## src/rtl/usb_rx_decoder.sv

```systemverilog
// USB receive bit-level front end: NRZI decode, bit unstuffing, SYNC hunt,
// PID assembly and check, data byte deserialisation and EOP detection.
// All outputs are registered; pulses are high for the clk cycle following
// the posedge on which the completing bit sample was taken.
module usb_rx_decoder #(
  parameter int STUFF_LEN    = 6,
  parameter int EOP_SE0_BITS = 2
) (
  input  logic       clk,
  input  logic       rst,
  input  logic       sample,
  input  logic       rx_en,
  input  logic       dp,
  input  logic       dm,
  output logic       valid_sync,
  output logic [3:0] pid,
  output logic       pid_valid,
  output logic       pid_err,
  output logic [7:0] data,
  output logic       byte_valid,
  output logic       eop,
  output logic       stuff_err,
  output logic       align_err
);

  localparam int ONES_W = $clog2(STUFF_LEN + 1);
  localparam int SE0_W  = $clog2(EOP_SE0_BITS + 2);

  localparam logic [ONES_W-1:0] STUFF_MAX = ONES_W'(STUFF_LEN);
  localparam logic [SE0_W-1:0]  SE0_MIN   = SE0_W'(EOP_SE0_BITS);
  localparam logic [SE0_W-1:0]  SE0_LIMIT = SE0_W'(EOP_SE0_BITS + 1);

  typedef enum logic [2:0] {
    IDLE = 3'd0,
    HUNT = 3'd1,
    PID  = 3'd2,
    DATA = 3'd3,
    EOP  = 3'd4
  } state_t;

  state_t             state, state_n;
  logic               prev_j, prev_n;        // previous J/K line state, 1 = J
  logic [7:0]         hist, hist_n;          // decoded-bit history while hunting
  logic [2:0]         hist_cnt, hist_cnt_n;  // bits seen in HUNT, saturates at 7
  logic [ONES_W-1:0]  ones, ones_n;
  logic [7:0]         shreg, shreg_n;
  logic [2:0]         bit_cnt, bit_cnt_n;
  logic [SE0_W-1:0]   se0_cnt, se0_n;
  logic [3:0]         pid_n;
  logic [7:0]         data_n;
  logic               sync_n, pid_valid_n, pid_err_n, byte_valid_n;
  logic               eop_n, stuff_err_n, align_err_n;

  logic               line_se0;
  logic               dec_bit;
  logic               fwd;
  logic               go_hunt;
  logic [7:0]         sh;

  // SE1 is folded into SE0; otherwise dp alone tells J from K
  assign line_se0 = (dp == dm);
  assign dec_bit  = (dp == prev_j);

  // PID byte is valid when the upper nibble is the complement of the lower
  function automatic logic pid_ok(input logic [7:0] b);
    return (b[7:4] == ~b[3:0]);
  endfunction

  // Next-state logic for the whole receive path, one step per bit strobe
  always_comb begin
    state_n      = state;
    prev_n       = prev_j;
    hist_n       = hist;
    hist_cnt_n   = hist_cnt;
    ones_n       = ones;
    shreg_n      = shreg;
    bit_cnt_n    = bit_cnt;
    se0_n        = se0_cnt;
    pid_n        = pid;
    data_n       = data;
    sync_n       = 1'b0;
    pid_valid_n  = 1'b0;
    pid_err_n    = 1'b0;
    byte_valid_n = 1'b0;
    eop_n        = 1'b0;
    stuff_err_n  = 1'b0;
    align_err_n  = 1'b0;
    fwd          = 1'b0;
    go_hunt      = 1'b0;
    sh           = shreg;

    if (!rx_en) begin
      state_n    = IDLE;
      prev_n     = 1'b1;
      hist_n     = '0;
      hist_cnt_n = '0;
      ones_n     = '0;
      shreg_n    = '0;
      bit_cnt_n  = '0;
      se0_n      = '0;
    end else if (sample) begin
      unique case (state)
        IDLE: state_n = HUNT;
        HUNT: begin
          if (!line_se0) begin
            prev_n = dp;
            hist_n = {hist[6:0], dec_bit};
            if (hist_cnt != 3'd7) hist_cnt_n = hist_cnt + 3'd1;
            if (hist_cnt == 3'd7 && hist_n == 8'h01) begin
              sync_n    = 1'b1;
              state_n   = PID;
              ones_n    = '0;
              shreg_n   = '0;
              bit_cnt_n = '0;
            end
          end
        end
        PID, DATA: begin
          if (line_se0) begin
            if (state == PID) begin
              pid_err_n = 1'b1;
              go_hunt   = 1'b1;
            end else begin
              state_n = EOP;
              se0_n   = SE0_W'(1);
            end
          end else begin
            prev_n = dp;
            if (ones == STUFF_MAX) begin
              // this bit must be a stuffed 0 and is never forwarded
              if (dec_bit) begin
                stuff_err_n = 1'b1;
                go_hunt     = 1'b1;
              end else begin
                ones_n = '0;
              end
            end else begin
              ones_n = dec_bit ? ones + ONES_W'(1) : '0;
              fwd    = 1'b1;
            end
          end
        end
        EOP: begin
          if (line_se0) begin
            if (se0_cnt == SE0_LIMIT) go_hunt = 1'b1;
            else                      se0_n   = se0_cnt + SE0_W'(1);
          end else if (dp && se0_cnt >= SE0_MIN) begin
            eop_n       = 1'b1;
            align_err_n = (bit_cnt != 3'd0);
            go_hunt     = 1'b1;
          end else begin
            go_hunt = 1'b1;
          end
        end
        default: go_hunt = 1'b1;
      endcase

      if (fwd) begin
        sh        = {dec_bit, shreg[7:1]};
        shreg_n   = sh;
        bit_cnt_n = bit_cnt + 3'd1;
        if (bit_cnt == 3'd7) begin
          if (state == PID) begin
            if (pid_ok(sh)) begin
              pid_n       = sh[3:0];
              pid_valid_n = 1'b1;
              state_n     = DATA;
              shreg_n     = '0;
              bit_cnt_n   = '0;
            end else begin
              pid_err_n = 1'b1;
              go_hunt   = 1'b1;
            end
          end else begin
            data_n       = sh;
            byte_valid_n = 1'b1;
          end
        end
      end

      if (go_hunt) begin
        state_n    = HUNT;
        prev_n     = 1'b1;
        hist_n     = '0;
        hist_cnt_n = '0;
        ones_n     = '0;
        shreg_n    = '0;
        bit_cnt_n  = '0;
        se0_n      = '0;
      end
    end
  end

  // State and registered outputs
  always_ff @(posedge clk) begin
    if (rst) begin
      state      <= IDLE;
      prev_j     <= 1'b1;
      hist       <= '0;
      hist_cnt   <= '0;
      ones       <= '0;
      shreg      <= '0;
      bit_cnt    <= '0;
      se0_cnt    <= '0;
      pid        <= '0;
      data       <= '0;
      valid_sync <= 1'b0;
      pid_valid  <= 1'b0;
      pid_err    <= 1'b0;
      byte_valid <= 1'b0;
      eop        <= 1'b0;
      stuff_err  <= 1'b0;
      align_err  <= 1'b0;
    end else begin
      state      <= state_n;
      prev_j     <= prev_n;
      hist       <= hist_n;
      hist_cnt   <= hist_cnt_n;
      ones       <= ones_n;
      shreg      <= shreg_n;
      bit_cnt    <= bit_cnt_n;
      se0_cnt    <= se0_n;
      pid        <= pid_n;
      data       <= data_n;
      valid_sync <= sync_n;
      pid_valid  <= pid_valid_n;
      pid_err    <= pid_err_n;
      byte_valid <= byte_valid_n;
      eop        <= eop_n;
      stuff_err  <= stuff_err_n;
      align_err  <= align_err_n;
    end
  end

endmodule

```

## config.mk

```make
export PLATFORM = ihp-sg13g2
export DESIGN_NAME = usb_rx_decoder
export DESIGN_NICKNAME = d
export VERILOG_FILES = /design/src/rtl/usb_rx_decoder.sv
export SDC_FILE = /design/constraint.sdc
export NUM_CORES = 1
export LEC_CHECK = 0
export BUFFER_PORTS_ARGS = -buffer_cell sg13g2_buf_2
export CAP_MARGIN = 20
export CORE_AREA = 18 18 126 129
export DETAILED_ROUTE_END_ITERATION = 10
export DIE_AREA = 0 0 144 147
export MAX_ROUTING_LAYER = Metal4
export PLACE_DENSITY_LB_ADDON = 0.2
export SYNTH_ARGS = -nofsm -noshare
export SYNTH_HDL_FRONTEND = slang
export SYNTH_SLANG_ARGS = --single-unit
```

## constraint.sdc

```tcl
create_clock -name clk -period 2.36 [get_ports clk]
set_input_delay 0.236 -clock clk [delete_from_list [all_inputs] [get_ports clk]]
set_output_delay 0.236 -clock clk [all_outputs]
set_load 0.005 [all_outputs]
```

## After elaboration in Yosys (flattened, before gate mapping)

Index checks and enable logic that the tools add are counted.

- Output and inout bits: 19
- Flip-flop bits (word level): 49
- Logic and storage cells: 161
- Bits of input ports: 6

- Equal/unequal tests: 23
- Mux-type cells: 76
- Magnitude comparators: 1
- Add/subtract/negate cells: 4
- Bitwise operators: 10
- Reduce and logical (&&, ||, !) cells: 30

Operators with widths:

| operator | number |
|---|---|
| 3-bit 2-to-1 mux | 26 |
| 8-bit 2-to-1 mux | 8 |
| 1-bit 2-to-1 mux | 30 |
| 3-bit != test, second input constant | 8 |
| 7-bit 2-to-1 mux | 3 |
| 5-bit OR reduction | 4 |
| 6-bit AND reduction | 3 |
| 3-bit nonzero test | 5 |
| 3-bit equality test, second input constant | 4 |
| 6-bit OR reduction | 2 |
| 2-bit 2-to-1 mux | 5 |
| 3-bit by 1-bit adder with 3-bit output, second input constant | 3 |
| 1-bit inverter | 9 |
| 3-bit case mux with 3 select lines | 1 |
| 8-bit by 1-bit equality test with 1-bit output, second input constant | 1 |
| 4-bit AND reduction | 2 |
| 3-bit by 2-bit equality test with 1-bit output, second input constant | 2 |
| 3-bit case mux with 2 select lines | 1 |
| 3-bit AND reduction | 2 |
| 2-bit nonzero test | 3 |
| 2-bit OR reduction | 3 |
| 3-bit OR reduction | 2 |
| 5-bit AND reduction | 1 |
| 4-bit equality test | 1 |
| other kinds (13) | 15 |

## Longest topological paths before layout

Gate-level depths: netlist (run 1).

- Depth after elaboration: 13
- Depth in mapped cells: 9

## Least setup slack after synthesis (run 1)

No wires, ideal clock.

- Path kind: input to register
- From: input dp
- To: register pid[1]
- Slack: 0.974 ns
- Cell stages on the path: 7
- Data required time: 2.236 ns
- Arrival time: 1.262 ns
- Setup time: 0.124 ns
- Cell sequence: buf_8 > xnor2_1 > xnor2_1 > and4_1 > nand3_1 > mux2_1 > nor2b_1

- Cells in the longest elaborated chain, start to end: 6
- Elaborated cells between the ends (all ways): 8
- Those cells by class: eq/ne (3); mux (4); reduce/logical (1)

Ends and longest elaborated chain:

| element | RTL line | RTL |
|---|---|---|
| start: declaration | 13 | `input logic dp,` |
| 1-bit equality test | 61 | `assign line_se0 = (dp == dm);` |
| 1-bit 2-to-1 mux | 119 | `if (line_se0) begin` |
| 1-bit 2-to-1 mux | 102 | `unique case (state)` |
| 1-bit 2-to-1 mux | 101 | `end else if (sample) begin` |
| 1-bit 2-to-1 mux | 92 | `if (!rx_en) begin` |
| 6-bit AND reduction (no source line) (*) | -- |  |
| end signal: assignment | 223 | `pid <= pid_n;` |
| end: declaration | 16 | `output logic [3:0] pid,` |

Every way passes the cells marked *; elsewhere a longest branch is shown, timed or not. The select of a mux whose other input is x is not followed.
A chain may end at the register's enable or synchronous reset.

## Worst setup path in the final report (run 1)

- From: register state[2]
- To: register shreg[1]

- Cells in the longest elaborated chain, start to end: 12
- Elaborated cells between the ends (all ways): 27
- Those cells by class: eq/ne (5); mux (16); reduce/logical (6)

Ends and longest elaborated chain:

| element | RTL line | RTL |
|---|---|---|
| start: declaration | 41 | `state_t state, state_n;` |
| start signal: assignment | 215 | `state <= state_n;` |
| 3-bit by 2-bit equality test with 1-bit output | 102, 120, 163 |  |
| 1-bit 2-to-1 mux | 120 | `if (state == PID) begin` |
| 1-bit 2-to-1 mux | 119 |  |
| 1-bit case mux with 3 select lines | 102 |  |
| 1-bit 2-to-1 mux | 164 | `if (pid_ok(sh)) begin` |
| 1-bit 2-to-1 mux | 163 | `if (state == PID) begin` |
| 1-bit 2-to-1 mux | 162 | `if (bit_cnt == 3'd7) begin` |
| 1-bit 2-to-1 mux | 158 | `if (fwd) begin` |
| 1-bit 2-to-1 mux | 101 |  |
| 1-bit 2-to-1 mux | 92 |  |
| 3-bit by 1-bit != test with 1-bit output (no source line) / 3-bit nonzero test (equally long branches) | -- |  |
| 4-bit AND reduction (no source line) | -- |  |
| end signal: assignment | 220 | `shreg <= shreg_n;` |
| end: declaration | 46 | `logic [7:0] shreg, shreg_n;` |

Parallel ways exist; a longest one is shown, timed or not. The select of a mux whose other input is x is not followed.

==> results.md, run 1 <==
| Step | Parameter | This run |
|---|---|---|
| setup path | Endpoint type of the worst setup path | flop |
| logic synthesis | Synth Register Bits | 48 |
| logic synthesis | Basic-gate share of the synthesized area counting and, or, nand and nor cells | 0.233 |
| setup path | Highest-delay cell along the critical path | a22oi_1 |
| logic synthesis | Top cells by area, synth | dfrbpq_1 (50%), a21oi_1 (5.2%), mux2_1 (4.6%) |
| setup path | Type of the setup path with the least slack | flop to flop |
| logic synthesis | Combinational family with the most area after synthesis | simple AND/OR/NAND/NOR gates |
| clocking | Number of setup buffers added after CTS | 0 |
| floorplan | Row count | 29 |
| setup path | CP bufs+invs | 1 |
| timing | Number of pins with negative max-slew slack in the final report | 0 |
| logic synthesis | Yosys top cell area share | 0.496 |
| drt | DR vias | 2172 |
| place | Instance area after placement | 5260 um2 |
| timing | Worst clock skew | 5.27 ps |
| timing | Number of max-fanout violations in the final report | 0 |
| floorplan | Die H | 147 um |
| setup path | Slowest cell delay on critical path | 350 ps |
| cells and area | Final nets | 379 |
| clocking | Insertion delay to the later sink of the worst-skew pair | 230 ps |
| clocking | Number of buffers created by CTS | 9 |
| floorplan | I/O pin total | 25 |
| logic synthesis | Most used flip-flop cell after synthesis | dfrbpq_1 |
| floorplan | Width of the die | 144 um |
| timing | Setup-failing EPs final | 0 |
| logic synthesis | Proportion of synthesized area in mux cells | 0.0459 |
| place | Placed Cells incl. Taps | 362 |
| logic synthesis | Share of synthesized area occupied by flip-flops and latches | 0.496 |
| power and ir drop | Maximum resistive drop on vdd | 0.00413 V |
| power and ir drop | Power density normalized to cell area | 272 nW/um2 |
| timing | Part of the cycle the worst path needs | 0.732 |
| logic synthesis | Per-instance average area after synthesis | 16.3 um2 |
| logic synthesis | Warnings, synthesis | 1 |
| logic synthesis | Post-synthesis compound-gate area fraction | 0.144 |
| drt | Detailed Route WL | 8.11 mm |
| worst hold path | Min-Delay Path Class | input pin to flop |
| cells and area | Commonest cells after routing, fill and taps aside | dfrbpq_1 (48), tiehi (48), a21oi_1 (27) |
| logic synthesis | Mapped Area | 4740 um2 |
| clocking | Number of clock sinks | 48 |
| setup path | Gate family responsible for the most delay along the worst path | compound AO/OA/AOI/OAI gates |
| logic synthesis | Xor/xnor cell area share of the yosys netlist | 0.0245 |
| setup path | Required time at the endpoint of the critical path | 2460 ps |
| global routing | Wire length of the first global-routing pass | 13.3 mm |
| cells and area | Filler-free cell count of the finished design | 371 |
| timing | RSZ-0062 raised after global routing | false |
| logic synthesis | Distinct cell type count of the synthesized netlist | 31 |
| cells and area | Area growth from synthesis to final layout | 13.8% |
| cells and area | Final antenna diode count | 0 |
| place | IO buf count | 24 |
| clocking | Clock tree root driver cell | buf_4 |
| timing | Slew of the pin with the lowest slew margin | 424 ps |
| drt | Routed wirelength normalized by instance count | 21.9 um |
| global routing | GRT Total Usage | 0.0770 |
| drt | Detailed router's first-iteration violation count | 136 |
| global routing | Number of antenna violations at the first check in global routing | 0 |
| power and ir drop | Leakage power total | 418 nW |
| clocking | Total of hold buffers inserted after clock tree synthesis | 0 |
| cells and area | Finished Core Util | 0.458 |
| timing | Final critical-path required period | 1730 ps |
| setup path | Largest fanout of any net on the critical path | 8 |
| clocking | Clock Tree Buf Depth | 2 |
| drt | Remaining antenna violation count | 0 |
| global routing | Vias in the first global route | 2234 |
| timing | Number of hold violations in the final report | 0 |
| drt | DRC errors left | 0 |
| timing | FMAX | 579 MHz |
| clocking | Number of gates resized after cts | 0 |
| global routing | Global route total overflow | 0 |
| drt | Ratio of routed vias to standard cells | 5.85 |
| drt | Amount of wire on Metal3 after detailed routing | 3.59 mm |
| clocking | CTS tree | done |
| timing | Worst relative slew slack | 0.831 |
| setup path | Launching element type of the critical path | flop |
| logic synthesis | Cell accounting for the most synthesized area | dfrbpq_1 |
| cells and area | Ratio of cells with drive above 1 in the final layout | 0.0970 |
| clocking | CTS clk-pin slew, worst paths | 50 ps |
| floorplan | Tap cells | 0 |
| timing | Final worst hold slack | 171 ps |
| global routing | Largest net degree at the start of global routing | 9 |
| floorplan | Die Footprint | 21200 um2 |
| run | Max cap viols | 0 |
| timing | Aggregate negative setup slack | 0 ps |
| drt | Amount of wire on Metal4 after detailed routing | 371 um |
| drt | Routed length on Metal2 | 4.15 mm |
| setup path | List of cells traversed by the critical path | buf_1 -> nor2b_1 -> nand4_1 -> a21oi_1 -> a221oi_1 -> a22oi_1 -> o21ai_1 |
| setup path | Arrival time at the worst endpoint | 1830 ps |
| place | Final Wtd Congestion | 0.564 |
| place | Detailed placer's ending HPWL | 6.21 mm |
| status | Outcome | complete, no violations |
| cells and area | Finished layout cell area | 5390 um2 |
| floorplan | Initial cell density of the core | 0.402 |
| logic synthesis | Post-Synthesis Cells | 290 |
| drt | First-pass iteration count of the detailed router | 6 |
| floorplan | Core ar. | 11800 um2 |
| clocking | H-tree lvl count | 3 |
[worst reg2reg max path: cells and delay by family, from the launching register on]
kind | cells | stage delay, ps
buffers and inverters | 1 | 130
AND/OR/NAND/NOR | 2 | 390
AO/OA/AOI/OAI | 4 | 830
flip-flops | 1 | 250
[area by class of cell]
type | instances | area (um2)
Sequential cell | 48 | 2350
Inverter | 19 | 103
Fill cell | 715 | 6390
Tie cell | 48 | 348
Timing Repair Buffer | 41 | 341
Clock buffer | 9 | 131
Multi-Input combinational cell | 206 | 2120
[synth_stat cells, types with 8 or more instances]
| cell | number |
|---|---|
| a21oi_1 | 27 |
| buf_1 | 8 |
| dfrbpq_1 | 48 |
| inv_1 | 19 |
| mux2_1 | 12 |
| nand2_1 | 15 |
| nand2b_1 | 8 |
| nand3_1 | 16 |
| nor2_1 | 13 |
| nor2b_1 | 18 |
| nor3_1 | 17 |
| o21ai_1 | 24 |
[path summary, 6_finish.rpt]
path / from / slack, ps / cells past startpoint / endpoint
worst min register to register: hist[6] / 290 / 2 / hist[6]
worst max-delay path: state[2] / 630 / 7 / shreg[1]
worst max register to register: state[2] / 630 / 7 / shreg[1]
worst min-delay path: rst / 170 / 2 / pid[3]
[sequential cells by signal (all words and copies together) (netlist names)]
signal      cells
align_err       1
bit_cnt         3
byte_valid      1
data            8
eop             1
hist            7
hist_cnt        3
ones            3
pid             4
pid_err         1
pid_valid       1
prev_j          1
se0_cnt         2
shreg           7
state           3
stuff_err       1
valid_sync      1
[metal layers]
| metal | vias up | track usage | share of wire |
|---|---|---|---|
| Metal1 | 1172 | - | - |
| Metal2 | 945 | 0.143 | 0.51 |
| Metal3 | 55 | 0.0852 | 0.44 |
| Metal4 | 0 | 0 | 0.046 |
| Metal5 | - | - | 0 |
[kinds of logic after synthesis]
family	Yosys count
AND/OR/NAND/NOR	118
multiplexers	12
AO/OA/AOI/OAI	68
buffers and inverters	35
XOR/XNOR	8
flip-flops	48
other	1
[stage by stage]
stage | setup WS (ps) | power, W
after floorplan | 974 | 0.00115
after global placement | 603 | 0.00117
after detailed placement | 560 | 0.00117
after CTS | 638 | 0.00148
after global routing | 496 | 0.00152
final | 633 | 0.00147
[power by group]
part           switching (W)  internal (W)
sequential       0.000000435       0.00110
clock               0.000172      0.000140
combinational      0.0000438     0.0000141
total               0.000216       0.00125
Note: power is estimated with default switching activity, not from simulation.
==> run 2: changes to the inputs <==
==> constraint.sdc (replaced) <==
create_clock -name clk -period 1.45 [get_ports clk]
set_input_delay 0.145 -clock clk [delete_from_list [all_inputs] [get_ports clk]]
set_output_delay 0.145 -clock clk [all_outputs]
set_load 0.005 [all_outputs]
==> run 2 against run 1 <==
  * Sequential power increased by 62%
  * Count of clock-buffer cells in the layout unchanged
  * Final cell count is 8.4% higher
  * Clock skew grew 1.3 ps
  * Largest cell class unchanged
  * Combinational power rose by 87%
  * Sequential share of layout area is 2.3 points lower
  * Via count up 4.2%
==> results.md, run 2 (synthesis results as in run 1) <==
| Step | Parameter | This run |
|---|---|---|
| floorplan | Row count | 29 |
| clocking | Total of hold buffers inserted after clock tree synthesis | 0 |
| cells and area | Ratio of cells with drive above 1 in the final layout | 0.119 |
| worst hold path | Min-Delay Path Class | input pin to flop |
| worst hold path | Number of cells on the worst hold path | 2 |
| setup path | Required time at the endpoint of the critical path | 1560 ps |
| power and ir drop | Cell-internal power | 0.00204 W |
| timing | Number of max-fanout violations in the final report | 0 |
| power and ir drop | Power Total | 0.00241 W |
| power and ir drop | Switching power total | 0.000361 W |
| cells and area | Final nets | 410 |
| floorplan | Die Footprint | 21200 um2 |
| setup path | List of cells traversed by the critical path | xnor2_1 -> buf_1 -> nand2_1 -> nor3_1 -> nor3_1 -> a22oi_1 -> buf_8 -> o21ai_1 |
| timing | Slew of the pin with the lowest slew margin | 237 ps |
| place | Detailed placer's ending HPWL | 6.58 mm |
| drt | Detailed Route WL | 8.50 mm |
| power and ir drop | Leakage power total | 396 nW |
| setup path | Launching element type of the critical path | flop |
| place | Final Wtd Congestion | 0.555 |
| timing | Worst clock skew | 6.61 ps |
| floorplan | I/O pin total | 25 |
| clocking | Number of clock sinks | 48 |
| setup path | Endpoint type of the worst setup path | flop |
| cells and area | Total of fill cells in the finished design | 728 |
| clocking | H-tree lvl count | 3 |
| floorplan | Die H | 147 um |
| drt | Routed wirelength normalized by instance count | 21.1 um |
| timing | Aggregate negative setup slack | 0 ps |
| global routing | GRT Total Usage | 0.0802 |
| cells and area | Area growth from synthesis to final layout | 20.0% |
| status | Outcome | complete, no violations |
| timing | Part of the cycle the worst path needs | 0.941 |
| place | IO buf count | 24 |
| timing | Setup-failing EPs final | 0 |
| timing | Final worst hold slack | 66.5 ps |
| setup path | Cell depth of the worst flop-to-flop path | 8 |
| cells and area | Leading registers by flop count | data: 8 flops, hist: 7 flops, shreg: 7 flops |
| global routing | Wire length of the first global-routing pass | 14.0 mm |
| cells and area | Final antenna diode count | 0 |
| cells and area | Finished Core Util | 0.482 |
| power and ir drop | Switching part of the total | 0.150 |
| global routing | Number of antenna violations at the first check in global routing | 0 |
| cells and area | Multi-input logic area | 2140 um2 |
| setup path | Type of the setup path with the least slack | flop to flop |
| clocking | Insertion delay to the later sink of the worst-skew pair | 230 ps |
| floorplan | Core ar. | 11800 um2 |
| floorplan | Initial cell density of the core | 0.402 |
| setup path | Largest fanout of any net on the critical path | 7 |
| floorplan | Width of the die | 144 um |
| clocking | Number of buffers created by CTS | 9 |
| timing | Number of pins with negative max-slew slack in the final report | 0 |
| timing | FMAX | 733 MHz |
| power and ir drop | Maximum resistive drop on vdd | 0.00750 V |
| drt | DR vias | 2264 |
| drt | Detailed router's first-iteration violation count | 85 |
| setup path | Path length in cells of the critical path | 8 |
| global routing | Largest net degree at the start of global routing | 9 |
| global routing | Global route total overflow | 0 |
| drt | First-pass iteration count of the detailed router | 4 |
| setup path | Arrival time at the worst endpoint | 1480 ps |
| cells and area | Finished layout cell area | 5690 um2 |
| setup path | Highest-delay cell along the critical path | nor3_1 |
| clocking | Clock Tree Buf Depth | 2 |
| run | Max cap viols | 0 |
| clocking | CTS tree | done |
| timing | Final critical-path required period | 1360 ps |
| power and ir drop | Power density normalized to cell area | 423 nW/um2 |
| floorplan | Tap cells | 0 |
| cells and area | Area taken by flip-flops and latches | 2350 um2 |
| cells and area | Register with the most flip-flops | data |
| clocking | CTS clk-pin slew, worst paths | 50 ps |
| timing | Worst relative slew slack | 0.905 |
| cells and area | Commonest cells after routing, fill and taps aside | dfrbpq_1 (48), tiehi (48), buf_1 (39) |
| setup path | Slowest cell delay on critical path | 220 ps |
| cells and area | Flip-flop count of the largest register after layout | 8 |
| drt | Ratio of routed vias to standard cells | 5.63 |
| power and ir drop | Sequential Power Share | 0.741 |
| timing | Number of hold violations in the final report | 0 |
| place | Instance area after placement | 5470 um2 |
| power and ir drop | Relative contribution of combinational cells to total power | 0.045 |
| setup path | Gate family responsible for the most delay along the worst path | simple AND/OR/NAND/NOR gates |
| global routing | Vias in the first global route | 2312 |
| setup path | CP bufs+invs | 2 |
| timing | RSZ-0062 raised after global routing | true |
| drt | Remaining antenna violation count | 0 |
| clocking | Clock tree root driver cell | buf_4 |
| power and ir drop | Fraction of power consumed by the clock network | 0.214 |
| drt | DRC errors left | 0 |
| setup path | Library cell appearing most often on the critical path | nor3_1 |
[run 2: cell type report]
class,instances,share of cell area
inverter,19,0.0182
timing repair buffer,72,0.108
multi-input combinational,206,0.376
sequential,48,0.414
tie,48,0.0613
clock buffer,9,0.0230
[run 2: through the flow]
step,cells,setup WS (ps)
floorplan,337,139
global placement,386,24.5
detailed placement,386,-3.69
CTS,395,38.8
global route,402,-28.4
finish,402,85.5
[run 2: worst paths after layout]
path / end / start / slack, ps
setup / recovery: shreg[7] / prev_j / 90
hold / removal: pid[0] / rst / 70
setup reg to reg: shreg[7] / prev_j / 90
hold reg to reg: hist[6] / hist[6] / 290
[run 2: power by group through the flow]
stage	Clock [W]	Combinational (W)	Sequential [W]
2_1_floorplan	0	0.0000670	0.00181
3_3_place_gp	0	0.000104	0.00181
3_5_place_dp	0	0.000104	0.00181
4_1_cts	0.000536	0.000104	0.00178
5_1_grt	0.000580	0.000123	0.00178
6_report	0.000514	0.000108	0.00178
[run 2: repair_timing]
item                       in CTS  in global routing
setup buffers                   0                  7
resized for setup               0                  6
setup endpoints to repair       0                 28
[run 2: layer usage]
| layer | share of wire | track usage | wire length [um] | vias up |
|---|---|---|---|---|
| Metal1 | - | - | - | 1227 |
| Metal4 | 0.033 | 0.00355 | 280 | 0 |
| Metal3 | 0.45 | 0.0892 | 3800 | 51 |
| Metal2 | 0.52 | 0.144 | 4420 | 986 |
| Metal5 | 0 | - | 0 | - |
==> run 3: changes to the inputs <==
--- a/config.mk
+++ b/config.mk
@@ -7,9 +7,9 @@
 export LEC_CHECK = 0
 export BUFFER_PORTS_ARGS = -buffer_cell sg13g2_buf_2
 export CAP_MARGIN = 20
-export CORE_AREA = 18 18 126 129
+export CORE_AREA = 17 17 125 128
 export DETAILED_ROUTE_END_ITERATION = 10
-export DIE_AREA = 0 0 144 147
+export DIE_AREA = 0 0 142 145
 export MAX_ROUTING_LAYER = Metal4
 export PLACE_DENSITY_LB_ADDON = 0.2
 export SYNTH_ARGS = -nofsm -noshare
==> constraint.sdc (replaced) <==
create_clock -name clk -period 1.45 [get_ports clk]
set_input_delay 0.2175 -clock clk [delete_from_list [all_inputs] [get_ports clk]]
set_output_delay 0.2175 -clock clk [all_outputs]
set_load 0.005 [all_outputs]
==> run 3 against run 2 <==
  * Clock power decreased by 2%
  * Routed wire length increased by 1.5%
  * Flip-flop and latch count is the same
  * Largest cell class unchanged
  * Core utilization increased by 1.7 points
  * Fmax rose by 3.5%
==> results.md, run 3 (synthesis results as in run 1) <==
| Step | Parameter | This run |
|---|---|---|
| clocking | Clock tree root driver cell | buf_4 |
| drt | Remaining antenna violation count | 0 |
| clocking | CTS clk-pin slew, worst paths | 50 ps |
| cells and area | Finished layout cell area | 5680 um2 |
| power and ir drop | Power Total | 0.00240 W |
| floorplan | Die H | 145 um |
| cells and area | Ratio of cells with drive above 1 in the final layout | 0.127 |
| place | Final Wtd Congestion | 0.533 |
| floorplan | Initial cell density of the core | 0.416 |
| cells and area | Leading registers by flop count | data: 8 flops, hist: 7 flops, shreg: 7 flops |
| power and ir drop | Power density normalized to cell area | 422 nW/um2 |
| drt | Detailed Route WL | 8.63 mm |
| setup path | Library cell appearing most often on the critical path | nor2b_1 |
| timing | Worst clock skew | 3.84 ps |
| status | Outcome | complete, no violations |
| drt | Amount of wire on Metal3 after detailed routing | 3.80 mm |
| drt | Routed wirelength normalized by instance count | 21.5 um |
| floorplan | Core ar. | 11400 um2 |
| setup path | Launching element type of the critical path | flop |
| clocking | H-tree lvl count | 3 |
| cells and area | Total of fill cells in the finished design | 682 |
| timing | Worst relative slew slack | 0.907 |
| drt | DRC errors left | 0 |
| clocking | Number of setup buffers added after CTS | 0 |
| setup path | Slowest cell delay on critical path | 240 ps |
| global routing | Wire length of the first global-routing pass | 14.4 mm |
| cells and area | Register with the most flip-flops | data |
| cells and area | Final nets | 409 |
| place | IO buf count | 24 |
| power and ir drop | Leakage power total | 373 nW |
| global routing | Vias in the first global route | 2341 |
| power and ir drop | Maximum resistive drop on vdd | 0.00528 V |
| timing | RSZ-0062 raised after global routing | false |
| timing | Aggregate negative setup slack | 0 ps |
| setup path | Gate family responsible for the most delay along the worst path | simple AND/OR/NAND/NOR gates |
| timing | Part of the cycle the worst path needs | 0.909 |
| floorplan | Die Footprint | 20600 um2 |
| drt | Routed length on Metal2 | 4.60 mm |
| cells and area | Area growth from synthesis to final layout | 19.9% |
| timing | Number of max-fanout violations in the final report | 0 |
| drt | Amount of wire on Metal4 after detailed routing | 224 um |
| clocking | Clock Tree Buf Depth | 2 |
| place | Instance area after placement | 5540 um2 |
| clocking | Insertion delay to the later sink of the worst-skew pair | 230 ps |
| cells and area | Final antenna diode count | 0 |
| setup path | List of cells traversed by the critical path | nor2b_1 -> buf_1 -> and2_1 -> nand4_1 -> buf_4 -> mux2_1 -> nor2b_1 |
| timing | Final critical-path required period | 1320 ps |
| timing | Number of pins with negative max-slew slack in the final report | 0 |
| cells and area | Flip-flop count of the largest register after layout | 8 |
| drt | Ratio of routed vias to standard cells | 5.68 |
| floorplan | Tap cells | 0 |
| timing | Slew of the pin with the lowest slew margin | 233 ps |
| setup path | Arrival time at the worst endpoint | 1420 ps |
| drt | DR vias | 2278 |
| floorplan | I/O pin total | 25 |
| cells and area | Commonest cells after routing, fill and taps aside | dfrbpq_1 (48), tiehi (48), buf_2 (34) |
| drt | First-pass iteration count of the detailed router | 4 |
| clocking | Number of clock sinks | 48 |
| drt | Detailed router's first-iteration violation count | 128 |
| clocking | Number of buffers created by CTS | 9 |
| clocking | CTS tree | done |
| floorplan | Width of the die | 142 um |
| worst hold path | Min-Delay Path Class | input pin to flop |
| timing | Setup-failing EPs final | 0 |
| setup path | CP bufs+invs | 2 |
| setup path | Endpoint type of the worst setup path | flop |
| timing | Number of hold violations in the final report | 0 |
| global routing | Number of antenna violations at the first check in global routing | 0 |
| global routing | Largest net degree at the start of global routing | 9 |
| run | Max cap viols | 0 |
| setup path | Highest-delay cell along the critical path | dfrbpq_1 |
| setup path | Largest fanout of any net on the critical path | 8 |
| timing | FMAX | 758 MHz |
| global routing | Global route total overflow | 0 |
| setup path | Type of the setup path with the least slack | flop to flop |
| place | Detailed placer's ending HPWL | 6.77 mm |
| setup path | Required time at the endpoint of the critical path | 1550 ps |
| global routing | GRT Total Usage | 0.0834 |
| floorplan | Row count | 28 |
==> run 3: layer usage <==
metal   global-route usage  up-vias  part of all wire
Metal5                   -        -                 0
Metal3              0.0949       39              0.44
Metal1                   -     1227                 -
Metal4             0.00109        0             0.026
Metal2               0.151     1012              0.53
==> run 3: layout make-up <==
class	instances	area [um2]	area share
Inverter	19	103	0.0182
Sequential cell	48	2350	0.414
Timing Repair Buffer	71	624	0.110
Tie cell	48	348	0.0613
Clock buffer	9	131	0.0230
Multi-Input combinational cell	206	2120	0.374
==> run 3: worst register-to-register path, delay by kind of cell (launching register included) <==
kind / cells / stage delay (ps)
buffers and inverters: 2 / 290
DFF: 1 / 240
muxes: 1 / 140
and+or+nand+nor: 4 / 520
==> run 3: where the power goes <==
part           switching (W)  internal [W]
Sequential        0.00000165       0.00178
Combinational      0.0000742     0.0000334
Clock               0.000276      0.000228
==> run 3: metrics by stage <==
step,instances,utilization,setup WS [ps],hold slack (ps)
finish,401,0.499,131,150
global route,401,0.499,3.30,137
CTS,401,0.499,70.0,142
detailed placement,392,0.487,10.8,283
global placement,392,0.487,28.7,286
floorplan,337,-,82.5,264
==> run 3: final timing paths <==
| check | startpoint | endpoint | slack, ps | depth (start not counted) |
|---|---|---|---|---|
| setup / recovery | state[1] | data[5] | 130 | 7 |
| hold / removal | rst | pid[3] | 150 | 2 |
| setup reg to reg | state[1] | data[5] | 130 | 7 |
| hold reg to reg | hist[6] | hist[6] | 300 | 2 |
==> run 3: repair_timing <==
item,CTS,global route
setup endpoints to repair,0,13
hold buffers,0,0
resized for setup,0,1
